File: config.mk
export PLATFORM = asap7
export DESIGN_NAME = draw_scheduler
export DESIGN_NICKNAME = d
export VERILOG_FILES = /design/src/rtl/draw_sched_pkg.sv /design/src/rtl/draw_sched_pick.sv /design/src/rtl/draw_scheduler.sv
export SDC_FILE = /design/constraint.sdc
export NUM_CORES = 1
export LEC_CHECK = 0
export BUFFER_PORTS_ARGS = -buffer_cell BUFx2_ASAP7_75t_R
export CELL_PAD_IN_SITES_DETAIL_PLACEMENT = 1
export CELL_PAD_IN_SITES_GLOBAL_PLACEMENT = 1
export CORE_ASPECT_RATIO = 1.1
export CORE_UTILIZATION = 40
export CORNER = BC
export CTS_BUF_LIST = BUFx4_ASAP7_75t_R BUFx8_ASAP7_75t_R BUFx16f_ASAP7_75t_R
export CTS_CLUSTER_DIAMETER = 15
export DETAILED_ROUTE_END_ITERATION = 12
export HOLD_SLACK_MARGIN = 10.0
export PLACE_DENSITY = 0.92
export SYNTH_ARGS = -nofsm -noshare
export SYNTH_HDL_FRONTEND = slang
export SYNTH_SLANG_ARGS = --single-unit
File: constraint.sdc
# times in ps, capacitances in fF
create_clock -name clk -period 280 [get_ports clk]
set_input_delay 28 -clock clk [delete_from_list [all_inputs] [get_ports clk]]
set_output_delay 28 -clock clk [all_outputs]
set_load 10 [all_outputs]
File: src/rtl/draw_sched_pkg.sv
// Shared types and constants for the draw scheduler: the sequencer state
// enum, the default client count and the watchdog counter width.
package draw_sched_pkg;

    typedef enum logic [2:0] {
        ST_IDLE,
        ST_SCAN,
        ST_LAUNCH,
        ST_WAIT_DONE,
        ST_GAP,
        ST_FRAME_DONE
    } state_t;

    localparam int DEFAULT_N_CLIENTS = 4;
    localparam int WDOG_W            = 16;

endpackage

File: src/rtl/draw_sched_pick.sv
// Lowest-set-bit priority encoder: turns the pending-client mask into the
// index of the next client to launch, plus a flag saying any bit was set.
module draw_sched_pick
    import draw_sched_pkg::*;
#(
    parameter int N     = DEFAULT_N_CLIENTS,
    parameter int IDX_W = $clog2(N)
) (
    input  logic [N-1:0]     pending,
    output logic [IDX_W-1:0] idx,
    output logic             valid
);

    // Scan from the top down so the lowest set bit is the last one written
    always_comb begin
        idx   = '0;
        valid = |pending;
        for (int i = N - 1; i >= 0; i--) begin
            if (pending[i]) begin
                idx = IDX_W'(i);
            end
        end
    end

endmodule

File: src/rtl/draw_scheduler.sv
// Frame-level sequencer for the shared tile-ROM / VGA write buses. Launches
// requesting drawer clients one at a time in ascending index order, keeps a
// one-hot grant, and inserts a one-cycle turnaround between owners.
// Optional build macro: DRAW_SCHEDULER_WATCHDOG_EN adds a 16-bit watchdog
// that abandons a client that never signals done.
module draw_scheduler
    import draw_sched_pkg::*;
#(
    parameter int N_CLIENTS      = DEFAULT_N_CLIENTS,
    parameter int TIMEOUT_CYCLES = 65535
) (
    input  logic                         clk,
    input  logic                         reset,
    input  logic                         frame_start,
    input  logic [N_CLIENTS-1:0]         client_req,
    input  logic [N_CLIENTS-1:0]         client_active,
    input  logic [N_CLIENTS-1:0]         client_done,
    output logic [N_CLIENTS-1:0]         client_draw,
    output logic [N_CLIENTS-1:0]         grant,
    output logic [$clog2(N_CLIENTS)-1:0] cur_client,
    output logic                         busy,
    output logic                         frame_done,
    output logic                         frame_overrun,
    output logic                         contention_err,
    output logic                         timeout_err
);

    localparam int IDX_W = $clog2(N_CLIENTS);

    state_t               state_q, state_d;
    logic [N_CLIENTS-1:0] pending_q, pending_d;
    logic [IDX_W-1:0]     sel_q, sel_d;
    logic                 frame_overrun_q, frame_overrun_d;
    logic                 contention_err_q, contention_err_d;
    logic [IDX_W-1:0]     pick_idx;
    logic                 pick_vld;
    logic [N_CLIENTS-1:0] sel_onehot;

`ifdef DRAW_SCHEDULER_WATCHDOG_EN
    localparam logic [WDOG_W-1:0] WDOG_LAST = WDOG_W'(TIMEOUT_CYCLES - 1);
    logic [WDOG_W-1:0] wdog_q, wdog_d;
    logic              timeout_err_q, timeout_err_d;
`endif

    draw_sched_pick #(
        .N     (N_CLIENTS),
        .IDX_W (IDX_W)
    ) u_pick (
        .pending (pending_q),
        .idx     (pick_idx),
        .valid   (pick_vld)
    );

    // Next-state logic: pass sequencing, error flags and watchdog
    always_comb begin
        state_d          = state_q;
        pending_d        = pending_q;
        sel_d            = sel_q;
        frame_overrun_d  = frame_start && (state_q != ST_IDLE);
        // x & (x-1) is non-zero exactly when two or more bits are set
        contention_err_d = contention_err_q |
                           ((client_active & (client_active - N_CLIENTS'(1))) != '0);
`ifdef DRAW_SCHEDULER_WATCHDOG_EN
        wdog_d           = wdog_q;
        timeout_err_d    = timeout_err_q;
`endif
        case (state_q)
            ST_IDLE: begin
                if (frame_start) begin
                    pending_d = client_req;
                    state_d   = ST_SCAN;
                end
            end
            ST_SCAN: begin
                if (!pick_vld) begin
                    state_d = ST_FRAME_DONE;
                end else begin
                    sel_d   = pick_idx;
                    state_d = ST_LAUNCH;
                end
            end
            ST_LAUNCH: begin
`ifdef DRAW_SCHEDULER_WATCHDOG_EN
                wdog_d  = '0;
`endif
                state_d = ST_WAIT_DONE;
            end
            ST_WAIT_DONE: begin
                if (client_done[sel_q]) begin
                    state_d = ST_GAP;
                end
`ifdef DRAW_SCHEDULER_WATCHDOG_EN
                else if (wdog_q == WDOG_LAST) begin
                    timeout_err_d = 1'b1;
                    state_d       = ST_GAP;
                end else begin
                    wdog_d = wdog_q + WDOG_W'(1);
                end
`endif
            end
            ST_GAP: begin
                pending_d[sel_q] = 1'b0;
                state_d          = ST_SCAN;
            end
            ST_FRAME_DONE: begin
                state_d = ST_IDLE;
            end
            default: begin
                state_d = ST_IDLE;
            end
        endcase
    end

    // State and flag registers with synchronous reset
    always_ff @(posedge clk) begin
        if (reset) begin
            state_q          <= ST_IDLE;
            pending_q        <= '0;
            sel_q            <= '0;
            frame_overrun_q  <= 1'b0;
            contention_err_q <= 1'b0;
`ifdef DRAW_SCHEDULER_WATCHDOG_EN
            wdog_q           <= '0;
            timeout_err_q    <= 1'b0;
`endif
        end else begin
            state_q          <= state_d;
            pending_q        <= pending_d;
            sel_q            <= sel_d;
            frame_overrun_q  <= frame_overrun_d;
            contention_err_q <= contention_err_d;
`ifdef DRAW_SCHEDULER_WATCHDOG_EN
            wdog_q           <= wdog_d;
            timeout_err_q    <= timeout_err_d;
`endif
        end
    end

    // Outputs decoded from registered state only
    always_comb begin
        sel_onehot     = N_CLIENTS'(1) << sel_q;
        client_draw    = (state_q == ST_LAUNCH) ? sel_onehot : '0;
        grant          = ((state_q == ST_LAUNCH) || (state_q == ST_WAIT_DONE)) ? sel_onehot : '0;
        cur_client     = sel_q;
        busy           = (state_q != ST_IDLE);
        frame_done     = (state_q == ST_FRAME_DONE);
        frame_overrun  = frame_overrun_q;
        contention_err = contention_err_q;
`ifdef DRAW_SCHEDULER_WATCHDOG_EN
        timeout_err    = timeout_err_q;
`else
        timeout_err    = 1'b0;
`endif
    end

endmodule

* Word level (Yosys, flattened, before mapping)
Index checks and enable logic that the tools add are counted.
Storage, ports and cells: register bits after elaboration 11, input bits 15, output and inout bits 15, logic and storage cells 47
Operators by class: add/subtract/negate cells 1, order comparisons 2, eq/ne operators 7, shifts and indexed selects 1, multiplexer cells 16, bitwise operators 4, reduce and logical (&&, ||, !) cells 11
Operators with widths (number):
- $pmux W3 S5 | 1
- $mux W4 | 3
- $mux W3 | 3
- $and A4 B4 Y4 | 2
- $mux W2 | 4
- $pmux W4 S2 | 1
- $eq A3 B2 Y1 const B | 2
- $eq A3 B3 Y1 const B | 2
- $reduce_and A2 Y1 | 3
- $ne A2 B2 Y1 const B | 2
- $not A4 Y4 | 1
- $reduce_bool A4 Y1 | 1
- $reduce_or A4 Y1 | 1
- $shl A1 B2 Y4 const A | 1
- $sub A4 B1 Y4 const B | 1
- $eq A3 B1 Y1 const B | 1
- $logic_not A3 Y1 | 1
- $lt A2 B3 Y1 const B | 1
- $reduce_bool A3 Y1 | 1
- $bmux W1 S2 | 1
- $demux W1 S2 | 1
- $ge A2 B1 Y1 const B | 1
- $logic_and A1 B1 Y1 | 2
- $mux W1 | 2
- other kinds (3) | 3

* Depth between registers and ports, before layout
depth after elaboration 7, gate-level depth with buffers 5, gate-level depth less buffers 4

* By module
A second synthesis with hierarchy kept.
Unflattened totals: cells, all modules 89, area, all modules 10.221 um^2
By module, submodules not included:
- draw_scheduler | times used 1, cells each 83, area each 9.667 um^2, sequential area each 3.208 um^2
- draw_sched_pick | times used 1, cells each 6, area each 0.554 um^2, sequential area each 0.000 um^2

* Worst setup path after synthesis
OpenSTA, ideal clock, no wires.
kind reg-to-output, start point reg sel_q[1], in the netlist cur_client[1], end point out client_draw[2], arrival 154.9 ps, required time 252.0 ps, slack 97.1 ps, cell stages (with the launch flop) 5, path buffers 1, cell sequence DFFHQNx1 -> BUFx6f -> INVx1 -> AND2x2 -> AND3x1
Between the ends: word-level cells in the longest chain between the ends 2
RTL lines:
- start: declaration | RTL line draw_scheduler.sv:32 | logic [IDX_W-1:0] sel_q, sel_d;
- start signal: assignment | RTL line draw_scheduler.sv:129 | sel_q <= sel_d;
- $shl A1 B2 Y4 | RTL line draw_scheduler.sv:141 | sel_onehot = N_CLIENTS'(1) << sel_q;
- $mux W4 | RTL line draw_scheduler.sv:142 | client_draw = (state_q == ST_LAUNCH) ? sel_onehot : '0;
- end: declaration | RTL line draw_scheduler.sv:18 | output logic [N_CLIENTS-1:0] client_draw,
No other way between the ends.

* Worst setup path in the final report
start point reg state_q[1], end point out client_draw[1]
Between the ends: word-level cells in the longest chain between the ends 2
RTL lines:
- start: declaration | RTL line draw_scheduler.sv:30 | state_t state_q, state_d;
- start signal: assignment | RTL line draw_scheduler.sv:127 | state_q <= state_d;
- $eq A3 B2 Y1 | RTL line draw_scheduler.sv:142
- $mux W4 | RTL line draw_scheduler.sv:142
No other way between the ends.

==> impl_metrics.tcl <==
set metrics [dict create \
    outcome "complete, no violations" \
    r2r_start "state_q[0]$_SDFFE_PP0P_" \
    io-pin-count 30 \
    first_pass_grt_wire_length_um 417 \
    crit_chain "INVx2 -> AND2x2 -> AND4x1 -> BUFx2" \
    grt_setup_unrepaired "no" \
    power_frac_clock 0.169 \
    required_ps 252 \
    post-synth-top-area-cell "DFFHQNx1_ASAP7_75t_R" \
    crit-reg2reg-capture "state_q[0]$_SDFFE_PP0P_" \
    port-buffer-count 28 \
    critical_path.endpoint_type "output port" \
    diodes 0 \
    cts-hold-fix-buffers 2 \
    tcrit_tclk_final 0.775 \
    intPower_uw 178 \
    critPathLaunch "state_q[1]$_SDFFE_PP0P_" \
    critical-path-top-delay-family "flip-flops" \
    setup.worst_path.end "client_draw[1]" \
    share_of_flip_flops_with_an_asynchronous_set_or_reset_after_synthesis 0 \
    ctsRootBufferMaster "BUFx4_ASAP7_75t_R" \
    cts_inserted_buffers 3 \
    yosysTopAreaCellShare 0.304 \
    power_frac_seq 0.352 \
    cp_data_arrival_time_ps 189 \
    timing.reg2reg.setup_slack_ps 112 \
    postSynthRegisterBits 11 \
    die_width_um 6.90 \
    die_h_um 7.39 \
    clkSlewWorstSetupHoldPaths_ps 11 \
    r2r.worst_path.cells 4 \
    synth_sequential_area_ratio 0.304 \
    worst_path_largest_cell_delay_ps 58 \
    worst_slack_ps 63.1 \
    yosysUniqueCellTypes 28 \
    dieArea_um2 51.0 \
    grt_usage 0.0666 \
    clock.fmax_mhz 4610 \
    setup_tns_ps 0 \
    timing_worst_slew_pin_value_ps 77.2 \
    avgSynthCellArea_um2 0.120 \
    crit_cells 4 \
    globalRouteOverflowTotal 0 \
    core_um2 24.9 \
    max-clock-path-buffers 2 \
    power_leakage_uw 0.00808 \
    row_count 19 \
    initial_core_util 0.423 \
    cts_htree_levels 1 \
    relSlewSlack 0.759 \
    timing_hold_violations_final 0 \
    worst_vdd_rail_ir_drop_uv 8240 \
    synthTopCellsByArea "DFFHQNx1_ASAP7_75t_R (30%), AND3x1_ASAP7_75t_R (13%), AO21x1_ASAP7_75t_R (6.6%), AND2x2_ASAP7_75t_R (5.0%), AOI21x1_ASAP7_75t_R (4.4%)" \
    synth_common_cells "AND3x1_ASAP7_75t_R (16), DFFHQNx1_ASAP7_75t_R (11), AO21x1_ASAP7_75t_R (8), INVx1_ASAP7_75t_R (8), AND2x2_ASAP7_75t_R (6)" \
    drt_pre_antenna_iters 2 \
    m3RoutedLength_um 130 \
    synth_cells 88 \
    dp.final_hpwl_um 213 \
    power_density_nw_per_um2 23500 \
    cp-start-kind "flop" \
    postSynthNetCount 103 \
    max_cap_violations 0 \
    detail_route.wirelength.m2_um 94 \
    synthMostInstantiatedCell "AND3x1_ASAP7_75t_R" \
    first_iter_violations 12 \
    drc 0 \
    final.setup_skew_ps 1.11 \
    power.combinational.fraction 0.478 \
    final_nets 132 \
    cts_repair_resize_count 0 \
    drt_wl_total_um 261 \
    post_synthesis_to_final_layout_area_growth_pct 28.3 \
    clock-sinks 11 \
    power_switching_uw 141 \
    final-max-slew-violation-count 0 \
    highest_fanout_seen_on_the_critical_path 8 \
    finalWeightedCongestion 0.476 \
    clock_latency_reported_for_the_late_side_of_the_worst_skew_pair_ps 36 \
    place_worst_setup_slack_ps 103 \
    crit_type "flop to output port" \
    timing.critical_path.slowest_stage_cell "DFFHQNx1_ASAP7_75t_R" \
    hold_path.class "primary input to flop" \
    critPathBufInv 2 \
    grt_pass1_vias 910 \
    mappedNetlistArea_um2 10.6 \
    post_route_ant_nets 0 \
    grt_start_max_net_pins 13 \
    wl_m4_um 24 \
    setup_violations 0 \
    final_min_period_ps 217 \
    cts_tree "done" \
    routedWlPerCell_um 1.69 \
    synth_flop_cell "DFFHQNx1_ASAP7_75t_R" \
    post_cts_repair_timing_setup_buffer_count 0 \
    share_of_total_power_consumed_by_net_switching 0.442 \
    yosysWarnings 1 \
    drive_above_1_share 0.448 \
    vias 914 \
    via_density 5.94 \
]
[layout make-up]
class,instances,area (um^2)
fillers,209,11.4
multi-input cells,60,6.12
flip-flops and latches,11,3.21
repair buffers,30,2.19
well taps,38,1.11
inverters,10,0.467
clock buffers,4,0.408
tie cells,1,0.0437
[cell families after synthesis]
kind of cell               after synthesis  share of synthesized area
AOI/OAI and AO/OA                       23                      0.240
DFF                                     11                      0.304
other                                    1                    0.00414
buffers and inverters                   16                      0.112
and+or+nand+nor                         36                      0.327
adders and majority gates                1                     0.0124
[layout by cell type (no fill, tap or decap), types with 3 or more instances in the layout]
cell,count
DFFHQNx1_ASAP7_75t_R,11
AO21x1_ASAP7_75t_R,8
BUFx4_ASAP7_75t_R,4
NOR2x1_ASAP7_75t_R,3
AND3x1_ASAP7_75t_R,16
AOI21x1_ASAP7_75t_R,4
OR3x1_ASAP7_75t_R,3
AND2x2_ASAP7_75t_R,6
INVx1_ASAP7_75t_R,8
OA211x2_ASAP7_75t_R,4
BUFx2_ASAP7_75t_R,30
[how the worst min path moves through the flow]
stage / end / from / slack [ps] / cells after the start
3_3_place_gp: cur_client[1]$_SDFFE_PP0P_ / reset / 39 / 2
3_5_place_dp: cur_client[1]$_SDFFE_PP0P_ / reset / 40 / 2
4_1_cts: cur_client[1]$_SDFFE_PP0P_ / reset / 13 / 3
6_report: cur_client[1]$_SDFFE_PP0P_ / reset / 13 / 3
5_1_grt: cur_client[1]$_SDFFE_PP0P_ / reset / 13 / 3
2_1_floorplan: cur_client[1]$_SDFFE_PP0P_ / reset / 23 / 1
[power by group through the flow]
stage	Combinational [uW]	Clock, uW	Sequential, uW
2_1_floorplan	156	0	95.9
3_3_place_gp	150	0	113
3_5_place_dp	151	0	114
4_1_cts	153	54.0	112
5_1_grt	157	55.8	114
6_report	152	53.9	112
[routing by layer]
| metal | part of all wire | up-vias | GRT usage |
|---|---|---|---|
| M1 | - | 365 | - |
| M2 | 0.36 | 472 | 0.122 |
| M3 | 0.50 | 55 | 0.141 |
| M4 | 0.092 | 22 | 0.0383 |
| M5 | 0.046 | 0 | 0.0228 |
| M6 | 0 | 0 | 0 |
| M7 | 0 | - | 0 |
[worst min-delay path: cells and delay by family]
family / cells / cell delay, ps
buf+inv: 2 / 24
compound gates: 1 / 7
[flip-flops by register name (all words and copies together), names as in the netlist]
register        cells
state_q             3
frame_overrun       1
contention_err      1
cur_client          2
pending_q           4
[metrics by stage]
stage               total power [uW]  instance area, um^2  instances  hold slack [ps]   util
detailed placement               265                 13.0        148             39.6  0.521
global route                     327                 13.5        154             13.3  0.543
global placement                 263                 13.0        148             39.2  0.521
finish                           318                 13.5        154             12.7  0.543
floorplan                        251                 10.6         88             23.3      -
CTS                              319                 13.5        154             12.6  0.543
No activity file was read; power rests on OpenSTA's default activity.
